--- src/rtl/exe_muldiv_ctrl_pkg.sv ---
// Shared encodings, FSM state type and op-decoding helpers for the iterative
// RV64M multiply/divide unit.
package exe_muldiv_ctrl_pkg;

    // funct3 encodings of the M-extension operations
    localparam logic [2:0] MDU_MUL    = 3'd0;
    localparam logic [2:0] MDU_MULH   = 3'd1;
    localparam logic [2:0] MDU_MULHSU = 3'd2;
    localparam logic [2:0] MDU_MULHU  = 3'd3;
    localparam logic [2:0] MDU_DIV    = 3'd4;
    localparam logic [2:0] MDU_DIVU   = 3'd5;
    localparam logic [2:0] MDU_REM    = 3'd6;
    localparam logic [2:0] MDU_REMU   = 3'd7;

    typedef enum logic [1:0] {
        MDU_IDLE = 2'd0,
        MDU_CALC = 2'd1,
        MDU_DONE = 2'd2
    } mduState_e;

    // rs1 is interpreted as signed (MUL low bits do not care either way)
    function automatic logic opSigned1(input logic [2:0] op);
        return (op == MDU_MUL) || (op == MDU_MULH) || (op == MDU_MULHSU) ||
               (op == MDU_DIV) || (op == MDU_REM);
    endfunction

    // rs2 is interpreted as signed; MULHSU keeps rs2 unsigned
    function automatic logic opSigned2(input logic [2:0] op);
        return (op == MDU_MUL) || (op == MDU_MULH) ||
               (op == MDU_DIV) || (op == MDU_REM);
    endfunction

    // result is a remainder rather than a quotient
    function automatic logic opIsRem(input logic [2:0] op);
        return (op == MDU_REM) || (op == MDU_REMU);
    endfunction

endpackage

--- src/rtl/exe_muldiv_dp.sv ---
// Datapath of the multiply/divide unit: operand magnitudes, the shared
// product/remainder shift register, one add-shift or restoring-subtract step
// per cycle, and the final sign fix-up / width selection of the result.
module exe_muldiv_dp
    import exe_muldiv_ctrl_pkg::*;
#(
    parameter int XLEN = 64
) (
    input  logic            clk,
    input  logic            rst,
    input  logic            start_i,
    input  logic            step_i,
    input  logic            is_mul_i,
    input  logic            is_word_i,
    input  logic [2:0]      op_i,
    input  logic [XLEN-1:0] op1_i,
    input  logic [XLEN-1:0] op2_i,
    input  logic            neg1_i,
    input  logic            neg2_i,
    output logic [XLEN-1:0] result_o
);

    // prod_q holds {hi, lo}: for multiply hi accumulates and lo is the
    // multiplier being shifted out; for divide hi is the partial remainder
    // and lo is the dividend being shifted out while quotient bits shift in.
    logic [2*XLEN-1:0] prod_q, prod_d;
    logic [XLEN-1:0]   mcand_q, mcand_d;
    logic              isMul_q, isWord_q, isRem_q, isHigh_q, negRes_q, negRem_q;

    logic [XLEN-1:0]   mag1, mag2;
    logic [XLEN:0]     mulSum;
    logic [XLEN:0]     divTrial;
    logic              divFits;
    logic [XLEN-1:0]   divRem;

    logic [2*XLEN-1:0] mulMag, mulSigned;
    logic [XLEN-1:0]   mulSel, quo, rem, divSel, rawRes;

    assign mag1 = neg1_i ? -op1_i : op1_i;
    assign mag2 = neg2_i ? -op2_i : op2_i;

    assign mulSum   = {1'b0, prod_q[2*XLEN-1:XLEN]} + (prod_q[0] ? {1'b0, mcand_q} : '0);
    assign divTrial = prod_q[2*XLEN-1:XLEN-1];
    assign divFits  = divTrial >= {1'b0, mcand_q};
    assign divRem   = divTrial[XLEN-1:0] - mcand_q;

    // Next value of the shift registers: load magnitudes on start, else one iteration per step
    always_comb begin
        prod_d  = prod_q;
        mcand_d = mcand_q;
        if (start_i) begin
            if (is_mul_i) begin
                mcand_d = mag1;
                prod_d  = {{XLEN{1'b0}}, mag2};
            end else begin
                mcand_d = mag2;
                // W divides pre-shift so the 32-bit dividend MSB sits at the top
                prod_d  = {{XLEN{1'b0}}, is_word_i ? {mag1[XLEN-33:0], 32'b0} : mag1};
            end
        end else if (step_i) begin
            if (isMul_q) begin
                prod_d = {mulSum, prod_q[XLEN-1:1]};
            end else if (divFits) begin
                prod_d = {divRem, prod_q[XLEN-2:0], 1'b1};
            end else begin
                prod_d = {divTrial[XLEN-1:0], prod_q[XLEN-2:0], 1'b0};
            end
        end
    end

    // Register the shift state and capture operation flags on start
    always_ff @(posedge clk or negedge rst) begin
        if (!rst) begin
            prod_q   <= '0;
            mcand_q  <= '0;
            isMul_q  <= 1'b0;
            isWord_q <= 1'b0;
            isRem_q  <= 1'b0;
            isHigh_q <= 1'b0;
            negRes_q <= 1'b0;
            negRem_q <= 1'b0;
        end else begin
            prod_q  <= prod_d;
            mcand_q <= mcand_d;
            if (start_i) begin
                isMul_q  <= is_mul_i;
                isWord_q <= is_word_i;
                isRem_q  <= opIsRem(op_i);
                isHigh_q <= (op_i != MDU_MUL);
                negRes_q <= neg1_i ^ neg2_i;
                negRem_q <= neg1_i;
            end
        end
    end

    // A W product sits 32 bits high after 32 shifts; realign before negating the full 2N-bit value
    assign mulMag    = isWord_q ? {32'b0, prod_q[2*XLEN-1:32]} : prod_q;
    assign mulSigned = negRes_q ? -mulMag : mulMag;
    assign mulSel    = (isHigh_q && !isWord_q) ? mulSigned[2*XLEN-1:XLEN] : mulSigned[XLEN-1:0];

    assign quo    = prod_q[XLEN-1:0];
    assign rem    = prod_q[2*XLEN-1:XLEN];
    assign divSel = isRem_q ? (negRem_q ? -rem : rem) : (negRes_q ? -quo : quo);

    assign rawRes   = isMul_q ? mulSel : divSel;
    assign result_o = isWord_q ? {{(XLEN-32){rawRes[31]}}, rawRes[31:0]} : rawRes;

endmodule

--- src/rtl/exe_muldiv_ctrl.sv ---
// Sequencing controller for the iterative RV64M multiply/divide unit: request
// and response handshakes, iteration counter, divide special-case detection
// and the IDLE/CALC/DONE state machine.
module exe_muldiv_ctrl
    import exe_muldiv_ctrl_pkg::*;
#(
    parameter int XLEN  = 64,
    parameter int CNT_W = 7
) (
    input  logic            clk,
    input  logic            rst,
    input  logic            req_valid,
    output logic            req_ready,
    input  logic [2:0]      req_op,
    input  logic            is_word_opt,
    input  logic [XLEN-1:0] op1,
    input  logic [XLEN-1:0] op2,
    input  logic            flush,
    output logic            resp_valid,
    input  logic            resp_ready,
    output logic [XLEN-1:0] resp_data,
    output logic            busy
);

    mduState_e        state_q;
    logic [CNT_W-1:0] counter_q;
    logic             word_q;
    logic             respValid_q;
    logic [XLEN-1:0]  respData_q;

    logic             accept, sgn1, sgn2, neg1, neg2, isDiv;
    logic             divZero, divOvf, special, start, step;
    logic [XLEN-1:0]  op1x, op2x, mostNeg, specRaw, specVal, dpResult;
    logic [CNT_W-1:0] nIter;

    assign req_ready  = (state_q == MDU_IDLE);
    assign busy       = (state_q != MDU_IDLE);
    assign resp_valid = respValid_q;
    assign resp_data  = respData_q;

    assign accept = req_valid && req_ready && !flush;
    assign sgn1   = opSigned1(req_op);
    assign sgn2   = opSigned2(req_op);
    assign isDiv  = req_op[2];

    assign op1x = !is_word_opt ? op1 :
                  {{(XLEN-32){sgn1 & op1[31]}}, op1[31:0]};
    assign op2x = !is_word_opt ? op2 :
                  {{(XLEN-32){sgn2 & op2[31]}}, op2[31:0]};
    assign neg1 = sgn1 & op1x[XLEN-1];
    assign neg2 = sgn2 & op2x[XLEN-1];

    // Divide by zero and most-negative / -1 finish without iterating
    assign mostNeg = is_word_opt ? {{(XLEN-31){1'b1}}, {31{1'b0}}} : {1'b1, {(XLEN-1){1'b0}}};
    assign divZero = isDiv && (op2x == '0);
    assign divOvf  = isDiv && sgn1 && (op1x == mostNeg) && (op2x == '1);
    assign special = divZero || divOvf;
    assign specRaw = opIsRem(req_op) ? (divZero ? op1x : '0) : (divZero ? '1 : op1x);
    assign specVal = is_word_opt ? {{(XLEN-32){specRaw[31]}}, specRaw[31:0]} : specRaw;

    assign nIter = word_q ? CNT_W'(32) : CNT_W'(XLEN);
    assign start = accept && !special;
    assign step  = (state_q == MDU_CALC) && (counter_q != nIter);

    exe_muldiv_dp #(.XLEN(XLEN)) u_dp (
        .clk       (clk),
        .rst       (rst),
        .start_i   (start),
        .step_i    (step),
        .is_mul_i  (!req_op[2]),
        .is_word_i (is_word_opt),
        .op_i      (req_op),
        .op1_i     (op1x),
        .op2_i     (op2x),
        .neg1_i    (neg1),
        .neg2_i    (neg2),
        .result_o  (dpResult)
    );

    // FSM: counter tracks completed steps; the result is captured one edge after the last step
    always_ff @(posedge clk or negedge rst) begin
        if (!rst) begin
            state_q     <= MDU_IDLE;
            counter_q   <= '0;
            word_q      <= 1'b0;
            respValid_q <= 1'b0;
            respData_q  <= '0;
        end else if (flush) begin
            state_q     <= MDU_IDLE;
            counter_q   <= '0;
            respValid_q <= 1'b0;
        end else begin
            case (state_q)
                MDU_IDLE: begin
                    if (req_valid) begin
                        word_q    <= is_word_opt;
                        counter_q <= '0;
                        if (special) begin
                            state_q     <= MDU_DONE;
                            respValid_q <= 1'b1;
                            respData_q  <= specVal;
                        end else begin
                            state_q <= MDU_CALC;
                        end
                    end
                end
                MDU_CALC: begin
                    if (counter_q == nIter) begin
                        state_q     <= MDU_DONE;
                        counter_q   <= '0;
                        respValid_q <= 1'b1;
                        respData_q  <= dpResult;
                    end else begin
                        counter_q <= counter_q + 1'b1;
                    end
                end
                MDU_DONE: begin
                    if (resp_ready) begin
                        state_q     <= MDU_IDLE;
                        respValid_q <= 1'b0;
                    end
                end
                default: begin
                    state_q     <= MDU_IDLE;
                    respValid_q <= 1'b0;
                end
            endcase
        end
    end

endmodule

--- config.mk ---
export PLATFORM = asap7
export DESIGN_NAME = exe_muldiv_ctrl
export DESIGN_NICKNAME = d
export VERILOG_FILES = /design/src/rtl/exe_muldiv_ctrl_pkg.sv /design/src/rtl/exe_muldiv_dp.sv /design/src/rtl/exe_muldiv_ctrl.sv
export SDC_FILE = /design/constraint.sdc
export NUM_CORES = 2
export LEC_CHECK = 0
export ABC_AREA = 1
export BUFFER_PORTS_ARGS = -buffer_cell BUFx3_ASAP7_75t_R
export CAP_MARGIN = 10
export CORE_MARGIN = 1
export CORE_UTILIZATION = 58
export CORNER = TC
export CTS_CLUSTER_DIAMETER = 10
export DETAILED_ROUTE_END_ITERATION = 8
export PLACE_DENSITY = 0.79
export SETUP_SLACK_MARGIN = 50.0
export SKIP_LAST_GASP = 1
export SLEW_MARGIN = 0
export SYNTH_ARGS = -nofsm -noshare
export SYNTH_HDL_FRONTEND = slang
export SYNTH_SLANG_ARGS = --single-unit
--- constraint.sdc ---
# times in ps, capacitances in fF
create_clock -name clk -period 550 [get_ports clk]
set_input_delay 110 -clock clk [delete_from_list [all_inputs] [get_ports clk]]
set_output_delay 110 -clock clk [all_outputs]
set_load 3 [all_outputs]
==> summary by stage <==
Status
The flow ran to the end, and the final reports show no timing, DRC or antenna violations.

Clocking
Clock tree synthesis inserted a total of 21 buffers. For the worst-skew pair, the clock arrives at the later sink with an insertion delay of 101 ps. The clock-pin transition on the worst setup and hold timing paths is 17 ps. The maximum clock path buffer count is 3. The number of sinks driven by the clock tree is 273. The H-tree depth is 1.

TritonCTS built the clock tree. The clock root buffer master is BUFx8_ASAP7_75t_R.

Worst setup path
The startpoint-to-endpoint class of the critical path is reg2reg. Traced cell by cell, the critical path runs through BUFx6f, BUFx16f, BUFx4f, OAI21x1, BUFx3, NAND2x1, NOR2x1, NAND2x1, NOR2x1, AND3x2, AOI21x1, BUFx3, NOR2x1, OA21x2, NOR3x1, NOR2x1, NOR2x1, OAI21x1. The cell with the largest stage delay on the worst path is DFFASRHQNx1_ASAP7_75t_R. STA puts the critical path data arrival time at 621 ps. The worst register-to-register path has a setup slack of 9 ps. The cell that appears most often on the critical path is NOR2x1_ASAP7_75t_R. On the critical path the largest part of the delay comes from simple AND/OR/NAND/NOR gates. Of all nets on the critical path, the largest fanout is 17.

The worst register-to-register path ends at resp_data[59]. STA classifies the critical path startpoint as a register. The number of cells on the worst reg-to-reg path is 18. The worst path buffer plus inverter count is 5. The origin of the critical flop-to-flop path is u_dp.isWord_q. STA classifies the critical path endpoint as a register. The peak per-stage delay on the critical path is 73 ps. The critical path required time is 630 ps.

Synth
The adder and majority cell fraction of the synthesized area is 0.244%. The compound-cell area share of the yosys netlist is 34.0%. DFFASRHQNx1_ASAP7_75t_R takes more of the synthesized area than any other cell. Synthesis instantiated 42 different standard cells from the library.

Synthesis handed over a netlist of 7263 instances. In the synthesized netlist the async set-or-reset flop fraction comes to 100%. The flip-flop cell with the highest count after synthesis is DFFASRHQNx1_ASAP7_75t_R. After synthesis, the cell types taking the most area are DFFASRHQNx1_ASAP7_75t_R 14%, NAND2x1_ASAP7_75t_R 11%, OAI21x1_ASAP7_75t_R 9.5%. The synthesized netlist occupies a cell area of 758 sq um. After Yosys synthesis, and, or, nand and nor cells account for 36.3% of the synthesized area. Ranked by instance count, the synthesized netlist is headed by 971 x NAND2x1_ASAP7_75t_R, 840 x INVx1_ASAP7_75t_R, 811 x AO21x1_ASAP7_75t_R.

The total number of yosys warnings is 1. For this run, the register share of the synthesized area comes to 13.7%. The share of the synthesized netlist area taken by xor and xnor gates is 6.81%.

The average footprint of a synthesized cell is 0.104 sq um. The count of state elements after synthesis is 273. The portion of synthesized cell area occupied by the leading cell type is 13.7%.

By area, the combinational part of the netlist is dominated by simple AND/OR/NAND/NOR gates. The most frequently used cell type in the post-synthesis netlist is NAND2x1_ASAP7_75t_R.

Placement
Once placement finished, the instance area stood at 817 sq um. The congestion estimate from routability-driven global placement came to 0.762. Prior to clock tree synthesis, the placed netlist has a worst setup slack of -0.442 ps. Buffers placed on the I/O ports in this run total 203. The sum of net half-perimeters after detailed placement is 25100 um.

Die
The floorplan step defined a die boundary enclosing 1460 sq um. In this run the horizontal extent of the chip is 38.1 um. From bottom edge to top edge, the die measures 38.1 um.

Once the floorplan was initialized, standard cells occupied 58.5% of the core. The total area inside the core boundary comes to 1300 sq um. The number of placement rows is 133. For this design the top-level I/O count stands at 204.

Global route
Entering global routing, the biggest net connects 93 pins. The via count of the first global-routing pass is 62.9k. Global routing used 23.7% of the available tracks across all layers. The first-pass GRT wire length is 40700 um. The sum of overflow across all layers after global routing is 0.

Layout
The number of fill cells in the layout is 6980. The share of cells above drive strength 1 is 28.6%. The area growth from synthesis to layout is 11.5%. The finished layout cell area is 845 sq um. The net count reported at finish is 8122. The repair_antennas step left the layout with diodes totalling 0.

STA
The slew at the pin with the worst max-slew slack is 243 ps. Setup repair after global routing could not meet its margin everywhere. Setup violations remaining at the end of the flow were counted as 0. The clock tree skew after final layout is 12.7 ps. After layout, the minimum clock period comes to 541 ps. The worst setup margin is 8.54 ps. The post-route clock period utilization is 98.4%. The headroom to the max-slew limit is 24.0%. The achievable frequency is 1850 MHz. The number of hold violations in the final report is 0. The final-report max-slew violation count is 0.

Detailed routing
The number of remaining DRC errors is 0. The number of DRC markers after the initial detailed-route iteration is 1945. The number of vias per cell is 8.81. The overall via count from detail_route is 73.4k. After detailed routing, the average wire length per cell comes to 3.58 um. The routed design has 29900 um of wire.

The pre-antenna-repair detailed-routing pass consisted of 6 iterations. The remaining number of nets flagged by the antenna check after routing is 0.

Run
The number of max-cap violations is 0.

Power and ir drop
The power per cell area is 12400 nW/um^2. The post-route total power is 0.0105 W. The worst-case IR drop observed on VDD is 5.37 mV. Summed over all cells, the static leakage comes to 675 nW.

Hold path
The type of the most critical hold path is in2async.
## stage by stage
| step | TNS (ps) | hold slack [ps] | utilization [%] | cells |
|---|---|---|---|---|
| final | 0 | 17.7 | 65.2 | 8331 |
| after CTS | 0 | 16.1 | 64.8 | 8297 |
| after floorplan | 0 | 54.7 | - | 7535 |
| after global placement | 0 | 56.9 | 63.1 | 8160 |
| after global routing | 0 | 18.3 | 65.2 | 8331 |
| after detailed placement | -0.833 | 58.0 | 63.1 | 8160 |
## cells in the final DEF, fill, tap and decap left out, types with 36 or more instances in the layout
cell / n
NAND2x2_ASAP7_75t_R: 56
DFFASRHQNx1_ASAP7_75t_R: 273
AND3x1_ASAP7_75t_R: 270
TIEHIx1_ASAP7_75t_R: 273
NAND3x1_ASAP7_75t_R: 97
OAI21x1_ASAP7_75t_R: 616
BUFx3_ASAP7_75t_R: 705
AND4x1_ASAP7_75t_R: 87
OR3x1_ASAP7_75t_R: 126
AOI22x1_ASAP7_75t_R: 74
INVx1_ASAP7_75t_R: 820
XNOR2x2_ASAP7_75t_R: 125
AND2x2_ASAP7_75t_R: 596
AO21x1_ASAP7_75t_R: 807
BUFx6f_ASAP7_75t_R: 95
NOR3x1_ASAP7_75t_R: 36
NAND2x1_ASAP7_75t_R: 922
XOR2x2_ASAP7_75t_R: 197
AOI21x1_ASAP7_75t_R: 441
NOR2x1_ASAP7_75t_R: 730
OA21x2_ASAP7_75t_R: 322
## cell type report
type                            count  area (sq um)  share of cell area [%]
Clock inverter                     15          3.30                   0.390
Clock buffer                       23          6.68                   0.790
Sequential cell                   273           103                    12.2
Multi-Input combinational cell   5738           591                    69.9
Tap cell                          333          9.71                    1.15
Inverter                          846          37.6                    4.45
Timing Repair Buffer              830          81.7                    9.67
Tie cell                          273          11.9                    1.41
## registers in the layout, indices dropped and copies added, names as in the netlist
| signal | cells |
|---|---|
| u_dp.mcand_q | 64 |
| u_dp.negRes_q | 1 |
| counter_q | 7 |
| u_dp.isHigh_q | 1 |
| state_q | 2 |
| word_q | 1 |
| u_dp.isMul_q | 1 |
| u_dp.negRem_q | 1 |
| resp_valid | 1 |
| u_dp.prod_q | 128 |
| resp_data | 64 |
| u_dp.isWord_q | 1 |
| u_dp.isRem_q | 1 |
## worst max-delay path by stage
stage,start,endpoint,slack (ps),cells past startpoint
after CTS,u_dp.isWord_q,resp_data[37],38,20
after detailed placement,op2[31],resp_data[22],-0.4,16
after floorplan,req_op[2],resp_data[13],32,18
after global placement,op2[31],u_dp.mcand_q[41],8,17
final,u_dp.isWord_q,resp_data[59],9,18
after global routing,u_dp.isWord_q,resp_data[37],9,19
## metal layers
layer,part of all wire [%],up-vias,GRT usage (%),wire length (um)
M2,25,37709,45.9,7410
M1,-,25135,-,-
M7,0.43,-,0.811,127
M5,9.9,145,14.0,2970
M3,43,8918,43.5,12900
M6,0.57,39,0.734,171
M4,21,1439,13.4,6300
## cells by family after synthesis
family | Yosys count
DFF | 273
AOI/OAI and AO/OA | 2399
other | 1
adders and majority gates | 13
buffers and inverters | 1251
xor gates and xnor gates | 322
and+or+nand+nor | 3004
## report_power, final
part           switching (W)  internal (W)  total, W
clock network       0.000288      0.000284  0.000572
logic                0.00512       0.00356   0.00868
registers           0.000377      0.000887   0.00126
total                0.00579       0.00473    0.0105
## what timing repair did
action / 4_1_cts / 5_1_grt
resized for setup: 63 / 35
setup buffers: 93 / 29
gates cloned: 6 / 4
hold buffers: 0 / 0
endpoints found under the hold margin: 0 / 0
setup endpoints to repair: 85 / 85
pin swaps: 67 / 46
Power figures use the tool's default switching activity.
